==> src/rtl/fetch_unit_pkg.sv <==
// Shared definitions for the fetch sequencer, instruction ROM and jump LUT.
package Definitions;

    localparam int PC_W = 10;

    typedef enum logic [1:0] {
        IDLE = 2'd0,
        ARM  = 2'd1,
        RUN  = 2'd2,
        HALT = 2'd3
    } fetch_state_t;

endpackage

==> src/rtl/fetch_unit_sat_counter.sv <==
// Saturating up-counter with synchronous clear; clear wins over enable.
module sat_counter #(
    parameter int W = 16
) (
    input  logic         clk,
    input  logic         rst_b,
    input  logic         clr,
    input  logic         en,
    output logic [W-1:0] count
);

    always_ff @(posedge clk) begin
        if (!rst_b) begin
            count <= '0;
        end else if (clr) begin
            count <= '0;
        end else if (en && !(&count)) begin
            count <= count + 1'b1;
        end
    end

endmodule

==> src/rtl/fetch_unit.sv <==
// Program counter and fetch sequencer: start/done handshake, next-PC mux, cycle counter.
//   state | meaning
//   IDLE  | after reset, waiting for Start
//   ARM   | Start high: PC tracks StartAddr, counter and Overrun cleared
//   RUN   | executing the ROM word at ProgCtr
//   HALT  | halt decoded, PC and counter frozen until the next Start
module fetch_unit #(
    parameter int PC_W  = Definitions::PC_W,
    parameter int CNT_W = 16
) (
    input  logic             Clk,
    input  logic             Reset,
    input  logic             Start,
    input  logic [PC_W-1:0]  StartAddr,
    input  logic             Jump,
    input  logic             BranchEn,
    input  logic             Ack,
    input  logic [PC_W-1:0]  Target,
    output logic [PC_W-1:0]  ProgCtr,
    output logic             InstrValid,
    output logic             Done,
    output logic             Overrun,
    output logic [CNT_W-1:0] CycleCount
);

    import Definitions::*;

    fetch_state_t    state;
    fetch_state_t    state_next;
    logic [PC_W-1:0] pc_next;
    logic            overrun_next;
    logic            cnt_clr;
    logic            cnt_en;

    always_ff @(posedge Clk) begin
        if (!Reset) begin
            state   <= IDLE;
            ProgCtr <= '0;
            Overrun <= 1'b0;
        end else begin
            state   <= state_next;
            ProgCtr <= pc_next;
            Overrun <= overrun_next;
        end
    end

    // Start in RUN outranks Ack, so an abort never lands in HALT.
    always_comb begin
        state_next   = state;
        pc_next      = ProgCtr;
        overrun_next = Overrun;
        cnt_clr      = 1'b0;
        cnt_en       = 1'b0;
        case (state)
            IDLE: begin
                if (Start) state_next = ARM;
            end
            ARM: begin
                pc_next      = StartAddr;
                overrun_next = 1'b0;
                cnt_clr      = 1'b1;
                if (!Start) state_next = RUN;
            end
            RUN: begin
                if (Start) begin
                    state_next = ARM;
                    cnt_clr    = 1'b1;
                end else begin
                    cnt_en = 1'b1;
                    if (Ack) begin
                        state_next = HALT;
                    end else if (BranchEn || Jump) begin
                        pc_next = Target;
                    end else begin
                        pc_next = ProgCtr + 1'b1;
                        if (&ProgCtr) overrun_next = 1'b1;
                    end
                end
            end
            HALT: begin
                if (Start) state_next = ARM;
            end
            default: state_next = IDLE;
        endcase
    end

    assign InstrValid = (state == RUN);
    assign Done       = (state == HALT);

    sat_counter #(.W(CNT_W)) u_cycle_cnt (
        .clk   (Clk),
        .rst_b (Reset),
        .clr   (cnt_clr),
        .en    (cnt_en),
        .count (CycleCount)
    );

endmodule

==> config.mk <==
export PLATFORM = asap7
export DESIGN_NAME = fetch_unit
export DESIGN_NICKNAME = d
export VERILOG_FILES = /design/src/rtl/fetch_unit_pkg.sv /design/src/rtl/fetch_unit_sat_counter.sv /design/src/rtl/fetch_unit.sv
export SDC_FILE = /design/constraint.sdc
export NUM_CORES = 1
export LEC_CHECK = 0
export BUFFER_PORTS_ARGS = -buffer_cell BUFx2_ASAP7_75t_R
export CORE_ASPECT_RATIO = 1.4
export CORE_MARGIN = 1.2
export CORE_UTILIZATION = 58
export CORNER = TC
export DETAILED_ROUTE_END_ITERATION = 16
export GPL_TIMING_DRIVEN = 0
export PLACE_DENSITY = 0.83
export SYNTH_ARGS = -nofsm -noshare
export SYNTH_HDL_FRONTEND = slang
export SYNTH_HIERARCHICAL = 1
export SYNTH_MINIMUM_KEEP_SIZE = 0
export SYNTH_SLANG_ARGS = --single-unit
export TNS_END_PERCENT = 1
==> constraint.sdc <==
# times in ps, capacitances in fF
create_clock -name Clk -period 760 [get_ports Clk]
set_input_delay 76 -clock Clk [delete_from_list [all_inputs] [get_ports Clk]]
set_output_delay 76 -clock Clk [all_outputs]
set_load 1 [all_outputs]
==> impl_metrics.ini, run 1 <==
[logic_synthesis]
synthTopCellsByCount = 35 x INVx1, 29 x DFFHQNx1, 18 x AND3x1
syn_avg_cell_area_um2 = 0.1233
synth.ff_latch_count = 29
yosysTopAreaCellShare = 0.3176
yosysSeqAreaShare = 0.3176
synthCells = 216
yosysTopAreaCell = DFFHQNx1
ys.flop_type = DFFHQNx1
synth_warnings = 33
async_flop_share = 0
post-synth-top-count-cell = INVx1
synthTopCellsByArea = DFFHQNx1 32%, AND3x1 5.9%, INVx1 5.8%
syn_nets = 242
yosys.cell_types.count = 32
syn-cell-area_um2 = 26.62

[placed_design]
place_hpwl_um = 448.1
place_congestion = 0.5059
port_buffers = 54
dp_cells = 328

[timing]
fmax_ghz = 3.107
final_hold_viol_count = 0
setup-tns-final_ps = 0
relSlewSlack = 0.7219
clock_skew_ps = 4.386
drv_slew = 0
setup-violations-final = 0
tightest_slew_ps = 88.98
min_period_ps = 321.9
period_share = 0.4236
grt_setup_unrepaired = false

[cells_and_area]
num_antenna_cells = 0
regArea_um2 = 8.456
filler_cell_count = 276
area_delta_synth_final_pct = 24.32
final_nets = 303
post_route_cells_drive_above_1_share = 0.4532
finalNonFillerCells = 336
multiInputGateArea_um2 = 15.91
fin_util = 0.7455

[critical_path]
max_stage_delay_ps = 69
critPathSlowestCell = DFFHQNx1
reg2reg_depth = 7
rrSetupSlack_ps = 438
cp_max_fo = 9
crit_chain = INVx1 -> AND3x1 -> INVx1 -> OR3x2 -> OR4x1 -> XNOR2x1 -> AND2x4
regToRegStartpoint = state[1]$_SDFFE_PN0P_
arrival_ps = 361
crit_type = reg2reg
timing.rr.end = u_cycle_cnt/count[10]$_SDFFE_PP0P_
critPathRequiredTime_ps = 799
cpMostUsedCell = INVx1
end_kind = flip-flop
startpoint_type = flip-flop

[detailed_routing]
antenna_left = 0
viasPerCell = 6.426
firstDrtPassIters = 3
vias = 2159
drc = 0
routed_wl_um = 559
routedWlPerCell_um = 1.664
first_iter_violations = 36

[cts]
cts_root_buf = BUFx2
path_clk_slew_ps = 28
postCtsSetupRepairBufs = 0
htreeDepth = 2
cts_tree = built
cts_buffers = 5
cts_hold_buf = 0
clk_latency_ps = 50
postCtsResizedCells = 0
cts.sinks = 29
clk_path_buf_depth = 2

[pwr]
vdd_drop_max_uv = 1444
p_per_area_mw_per_mm2 = 2909
p_leak_uw = 0.03164

[global_routing]
gr-usage-all-layers = 0.08025
grt_start_max_net_pins = 11
grt_pass1_vias = 2137
grt_pass1_wl_um = 904
grt-ovfl-total = 0

[floorplanning]
start_util = 0.5997
rows = 29
die_w_um = 8.125
core_region_area_um2 = 44.40
die_h_um = 10.42
ios = 55
die-area_um2 = 84.62

[status]
outcome = completed

[min_path]
holdCritStartpoint = Start
hp-class = in2reg
whs_endpoint = state[0]$_SDFFE_PN0P_
whs_path_depth = 2

[job]
max_cap_violations = 0
layout make-up:
class	count	share of cell area
tap	58	0.05110
buffer	8	0.02203
inverter	35	0.04626
multi-input combinational	144	0.4806
clock buffer	8	0.02555
timing repair buffer	54	0.1189
sequential	29	0.2555
worst max-delay path, delay by kind of cell, from the launching register on:
family,cells,cell delay (ps)
and+or+nand+nor,4,155
buffers and inverters,2,70
DFF,1,69
xor gates and xnor gates,1,16
cells in the final DEF (no fill, tap or decap), types with 8 or more instances in the layout:
cell type,n
OR3x1,14
OA211x2,10
DFFHQNx1,29
BUFx2,66
AND3x1,18
INVx1,35
OR4x1,8
AND2x2,15
OA21x2,10
per-layer routing:
layer	vias to the layer above	track usage	wire, µm	share of wire
M7	-	0	0	0
M6	0	0	0	0
M5	0	0.02852	25	0.045
M4	28	0.03925	57	0.10
M3	130	0.1818	297	0.53
M2	1128	0.1370	178	0.32
M1	873	-	-	-
sequential cells by signal, summed over array words and instances (netlist names):
register,count
ProgCtr,10
state,2
Overrun,1
u_cycle_cnt/count,16
where the power goes:
| group | internal, µW | switching, µW |
|---|---|---|
| logic | 7.44 | 6.53 |
| clock network | 18.9 | 16.1 |
| registers | 46.1 | 1.14 |
worst max-delay path by stage:
stage          depth (start not counted)                                  to                   from
6_report                               7  u_cycle_cnt/count[10]$_SDFFE_PP0P_  state[1]$_SDFFE_PN0P_
3_3_place_gp                           8  u_cycle_cnt/count[10]$_SDFFE_PP0P_                  Start
5_1_grt                                7  u_cycle_cnt/count[10]$_SDFFE_PP0P_  state[1]$_SDFFE_PN0P_
2_1_floorplan                          7  u_cycle_cnt/count[10]$_SDFFE_PP0P_  state[1]$_SDFFE_PN0P_
4_1_cts                                7  u_cycle_cnt/count[10]$_SDFFE_PP0P_  state[1]$_SDFFE_PN0P_
3_5_place_dp                           8  u_cycle_cnt/count[10]$_SDFFE_PP0P_                  Start
kinds of logic after synthesis:
group	count (synthesis)	share of synthesized area
compound gates	51	0.2388
xor+xnor	11	0.06955
buf+inv	43	0.08488
flops	29	0.3176
simple gates	82	0.2892
metrics by stage:
step | hold WS [ps] | cell area, µm² | setup slack [ps] | total power [µW]
finish | 51.01 | 33.10 | 438.1 | 96.29
floorplan | 70.61 | 26.62 | 464.5 | 58.47
global placement | 73.16 | 32.25 | 437.1 | 63.13
detailed placement | 73.85 | 32.25 | 436.9 | 63.19
global route | 49.61 | 33.10 | 427.8 | 98.71
CTS | 50.52 | 33.10 | 436.6 | 96.37
No activity file was read; power rests on OpenSTA's default activity.
==> run 2, diff against run 1 <==
CORE_UTILIZATION = 54   (was 58)
PLACE_DENSITY = 0.78   (was 0.83)
clock period = 328 ps   (was 760 ps; I/O delays follow)
==> run 2 against run 1 <==
Non-clock buffer count did not move. Final cell count rose by 0.60%. Sequential share of layout area barely moved. Critical path depth rose by 2. Combinational power rose by 130%.
==> impl_metrics.ini, run 2 (synthesized netlist as in run 1, its figures left out) <==
[status]
outcome = completed

[timing]
period_share = 0.9494
final_hold_viol_count = 0
clock_skew_ps = 5.361
setup-tns-final_ps = 0
grt_setup_unrepaired = false
setup-violations-final = 0
fmax_ghz = 3.211
min_period_ps = 311.4
tightest_slew_ps = 91.40
relSlewSlack = 0.7144
drv_slew = 0

[pwr]
p_per_area_mw_per_mm2 = 6600
switching_share = 0.2524
switchingPower_uw = 55.19
pwr-share-comb = 0.149
p_leak_uw = 0.03158
p_clk_frac = 0.350
p_seq_frac = 0.501
vdd_drop_max_uv = 4028
cellInternalPower_uw = 163.4

[placed_design]
place_hpwl_um = 445.8
place_congestion = 0.5068
placed_cell_area_um2 = 32.31
port_buffers = 54

[critical_path]
startpoint_type = flip-flop
rrSetupSlack_ps = 17
worstSetupStartpoint = state[0]$_SDFFE_PN0P_
crit_type = reg2reg
critPathRequiredTime_ps = 367
regToRegStartpoint = state[0]$_SDFFE_PN0P_
cp_max_fo = 10
timing.rr.end = u_cycle_cnt/count[15]$_SDFFE_PP0P_
end_kind = flip-flop
reg2reg_depth = 9
arrival_ps = 350

[detailed_routing]
drc = 0
first_iter_violations = 20
routedWlPerCell_um = 1.633
firstDrtPassIters = 2
antenna_left = 0
vias = 2148
routed_wl_um = 552
viasPerCell = 6.355

[floorplanning]
die_w_um = 8.334
core_region_area_um2 = 47.68
start_util = 0.5584
rows = 30
die_h_um = 10.71
ios = 55
die-area_um2 = 89.24

[global_routing]
grt_pass1_wl_um = 915
grt_pass1_vias = 2164
grt_start_max_net_pins = 11
grt-ovfl-total = 0
gr-usage-all-layers = 0.07980

[cells_and_area]
area_delta_synth_final_pct = 24.43
regMostFlops = u_cycle_cnt/count
final_nets = 303
final_common_cell = BUFx2
post_route_cells_drive_above_1_share = 0.4568
num_antenna_cells = 0
top_regs = u_cycle_cnt/count: 16 flops, ProgCtr: 10 flops, state: 2 flops
largest_register_ffs = 16
final_area_um2 = 33.13
layout_common_cells = 65 x BUFx2, 34 x INVx1, 29 x DFFHQNx1

[cts]
clk_path_buf_depth = 2
htreeDepth = 2
cts_buffers = 5
cts_root_buf = BUFx2
cts.sinks = 29
path_clk_slew_ps = 31
cts_tree = built
clk_latency_ps = 51
cts_hold_buf = 0

[min_path]
hp-class = in2reg
whs_path_depth = 2
whs_endpoint = ProgCtr[8]$_SDFFE_PN0P_
holdCritStartpoint = Reset

[job]
max_cap_violations = 0
-- run 2: cell types whose count changed in the layout (fill, tap and decap cells not counted) --
cell | previous run | this run
BUFx10 | 2 | 1
BUFx2 | 66 | 65
BUFx4f | 0 | 2
INVx1 | 35 | 34
INVx2 | 0 | 1
-- run 2: worst max path at each step --
stage               slack (ps)                                  to  cells past startpoint
floorplan                   32  u_cycle_cnt/count[10]$_SDFFE_PP0P_                      7
global placement             8  u_cycle_cnt/count[10]$_SDFFE_PP0P_                      7
detailed placement           8  u_cycle_cnt/count[10]$_SDFFE_PP0P_                      7
CTS                          5  u_cycle_cnt/count[10]$_SDFFE_PP0P_                      7
global route                 3  u_cycle_cnt/count[15]$_SDFFE_PP0P_                      9
finish                      17  u_cycle_cnt/count[15]$_SDFFE_PP0P_                      9
-- run 2: cell type report --
cell class	count	area, µm²
multi-input combinational	144	15.91
fill	277	14.55
sequential	29	8.456
timing repair buffer	54	3.937
tap	60	1.750
inverter	35	1.545
clock buffer	8	0.8019
buffer	8	0.7290
-- run 2: timing repair --
item | 4_1_cts | 5_1_grt
setup buffers | 0 | 0
setup endpoints to repair | 0 | 2
resized for setup | 0 | 1
-- run 2: power by group through the flow --
stage          Sequential (µW)  Combinational, µW  Clock (µW)
6_report                   110               32.5        76.5
5_1_grt                    110               34.1        79.9
4_1_cts                    110               32.5        77.3
3_5_place_dp               114               32.4           0
3_3_place_gp               114               32.3           0
2_1_floorplan              114               21.7           0
-- run 2: worst max-delay path: stages, from the launching register on --
cell	delay, ps
DFFHQNx1	53
BUFx2	31
INVx1	24
BUFx2	37
AND2x2	29
AO21x1	23
INVx1	8
AND2x2	29
BUFx2	37
OA21x2	27
-- run 2: through the flow --
stage / setup WS (ps) / power, µW / cells / hold slack [ps] / util
6_report: 16.59 / 218.6 / 338 / 8.450 / 0.6948
5_1_grt: 3.443 / 223.8 / 338 / 6.563 / 0.6948
4_1_cts: 5.138 / 219.4 / 338 / 7.813 / 0.6945
3_5_place_dp: 7.521 / 146.6 / 330 / 65.52 / 0.6777
3_3_place_gp: 8.275 / 146.4 / 330 / 65.17 / 0.6777
2_1_floorplan: 32.47 / 135.4 / 216 / 39.75 / -
-- run 2: routing by layer --
| layer | track usage | wire (µm) | share of wire |
|---|---|---|---|
| M6 | 0 | 0 | 0 |
| M5 | 0.02775 | 25 | 0.045 |
| M7 | 0 | 0 | 0 |
| M2 | 0.1446 | 178 | 0.32 |
| M3 | 0.1716 | 284 | 0.51 |
| M4 | 0.04327 | 65 | 0.12 |
==> run 3, diff against run 2 <==
ABC_AREA = 1   (was default)
CELL_PAD_IN_SITES_DETAIL_PLACEMENT = 0   (was default)
CELL_PAD_IN_SITES_GLOBAL_PLACEMENT = 1   (was default)
CORE_UTILIZATION = 42   (was 54)
==> run 3 against run 2 <==
Area after synthesis increased by 15%. Setup slack improved by 4.8 ps. Clock skew decreased by 0.17 ps. Sequential power about the same. Total power increased by 6.7%. Flip-flop and latch count unchanged. Critical path type unchanged. Largest cell class unchanged. Highest routed layer unchanged.
==> impl_metrics.ini, run 3 <==
[logic_synthesis]
synth.ff_latch_count = 29
syn_avg_cell_area_um2 = 0.1161
synth_warnings = 33
async_flop_share = 0
synthTopCellsByArea = DFFHQNx1 28%, NOR2x1 12%, NAND2x1 10%
synthTopCellsByCount = 43 x NOR2x1, 36 x NAND2x1, 31 x INVx1
syn_nets = 290
synth_simple_gate_area_frac = 0.3376
synth_comb_area_leader = simple AND/OR/NAND/NOR gates
ys.flop_type = DFFHQNx1
synth-adder-area-share = 0
synth_compound_area_frac = 0.2725
syn-cell-area_um2 = 30.66
yosysSeqAreaShare = 0.2758
yosysTopAreaCellShare = 0.2758
yosysTopAreaCell = DFFHQNx1
post-synth-top-count-cell = NOR2x1
synth_xor_area_frac = 0.02092
synthCells = 264
yosys.cell_types.count = 26

[placed_design]
pre_cts_slack_ps = -15.52
port_buffers = 54
place_congestion = 0.5690
dp_cells = 390
placed_cell_area_um2 = 36.77
place_hpwl_um = 515.4

[floorplanning]
die_w_um = 9.621
rows = 36
die_h_um = 12.51
core_region_area_um2 = 69.28
ios = 55
start_util = 0.4426
die-area_um2 = 120.3

[cells_and_area]
final_nets = 362
regArea_um2 = 8.471
filler_cell_count = 439
fin_util = 0.5551
largest_register_ffs = 16
layout_common_cells = 72 x BUFx2, 42 x NOR2x1, 36 x NAND2x1
area_delta_synth_final_pct = 25.44
finalNonFillerCells = 409
post_route_cells_drive_above_1_share = 0.3739
regMostFlops = u_cycle_cnt/count
num_antenna_cells = 0
multiInputGateArea_um2 = 19.41
final_area_um2 = 38.46
top_regs = u_cycle_cnt/count: 16 flops, ProgCtr: 10 flops, state: 2 flops
final_common_cell = BUFx2

[timing]
setup-violations-final = 0
fmax_ghz = 3.262
clock_skew_ps = 5.195
final_hold_viol_count = 0
tightest_slew_ps = 70.62
min_period_ps = 306.6
period_share = 0.9347
grt_setup_unrepaired = false
hold-worst-slack_ps = 12.70
worst_slack_ps = 21.42
relSlewSlack = 0.7793
drv_slew = 0

[cts]
cts_root_buf = BUFx2
cts_tree = built
cts_buffers = 5
htreeDepth = 2
clk_latency_ps = 52
clk_path_buf_depth = 2
path_clk_slew_ps = 31
cts.sinks = 29

[critical_path]
crit_end = u_cycle_cnt/count[6]$_SDFFE_PP0P_
critPathRequiredTime_ps = 365
arrival_ps = 344
regToRegStartpoint = state[1]$_SDFFE_PN0P_
end_kind = flip-flop
rrSetupSlack_ps = 21
cp_max_fo = 10
startpoint_type = flip-flop
reg2reg_depth = 8
worstSetupStartpoint = state[1]$_SDFFE_PN0P_
timing.rr.end = u_cycle_cnt/count[6]$_SDFFE_PP0P_
crit_type = reg2reg

[min_path]
hp-class = in2reg

[detailed_routing]
highest_layer = M5
drc = 0
vias = 2322
wirelength_m2_um = 216
firstDrtPassIters = 2
first_iter_violations = 43
viasPerCell = 5.677
routedWlPerCell_um = 1.550
routed-wl-m4_um = 59
wl_m3_um = 333
antenna_left = 0
routed_wl_um = 634

[job]
max_cap_violations = 0

[pwr]
p_leak_uw = 0.03380
p_per_area_mw_per_mm2 = 6066
vdd_drop_max_uv = 2177

[global_routing]
grt_pass1_vias = 2339
gr-usage-all-layers = 0.06811
grt_pass1_wl_um = 1019
grt-ovfl-total = 0
grt_start_max_net_pins = 11

[status]
outcome = completed
run 3: layout make-up:
class / count / share of cell area
buffer: 6 / 0.02047
clock buffer: 8 / 0.02199
inverter: 43 / 0.05459
multi-input combinational: 186 / 0.5045
sequential: 29 / 0.2202
tap: 72 / 0.05459
timing repair buffer: 65 / 0.1236
run 3: how the worst min path moves through the flow:
stage / cells past startpoint / slack, ps / startpoint / endpoint
after detailed placement: 1 / 53 / Overrun$_SDFFE_PN0P_ / Overrun$_SDFFE_PN0P_
after floorplan: 1 / 36 / Reset / state[0]$_SDFFE_PN0P_
final: 3 / 13 / Reset / state[0]$_SDFFE_PN0P_
after global placement: 1 / 53 / Overrun$_SDFFE_PN0P_ / Overrun$_SDFFE_PN0P_
after global routing: 3 / 8 / Reset / state[0]$_SDFFE_PN0P_
after CTS: 2 / 2 / Start / state[0]$_SDFFE_PN0P_
run 3: cells by family after synthesis:
kind of cell / Yosys count
and+or+nand+nor: 109
xor gates and xnor gates: 4
AOI/OAI and AO/OA: 73
buffers and inverters: 49
DFF: 29
run 3: timing repair:
item                                   in CTS  in global routing
setup buffers                               1                  0
setup endpoints to repair                   4                  1
endpoints found under the hold margin       9                  1
hold buffers                                9                  1
gates resized for setup                     1                  1
run 3: power by group:
group / switching [µW] / leakage [µW] / internal [µW]
registers: 2.68 / 0.00645 / 107
clock network: 38.6 / 0.00102 / 43.8
logic: 22.6 / 0.0263 / 18.5
total: 63.9 / 0.0338 / 169
run 3: per-layer routing:
layer | vias to the layer above | track usage
M1 | 980 | -
M2 | 1227 | 0.1202
M3 | 88 | 0.1555
M4 | 27 | 0.03020
M5 | 0 | 0.02269
M6 | 0 | 0
M7 | - | 0
run 3: per-stage QoR:
stage                     setup TNS [ps]  total power (µW)
after floorplan                        0             141.6
after global placement            -42.19             153.5
after detailed placement          -40.14             153.5
after CTS                              0             234.7
after global routing                   0             241.4
final                                  0             233.3
run 3: worst max-delay path, cell delays in order (launching register included):
cell and delay [ps]:
DFFHQNx1 58, INVx1 27, NOR2x1 25, BUFx3 38, AO21x1 33, NOR2x2 31
INVx3 31, AO21x1 31, AOI21x1 13
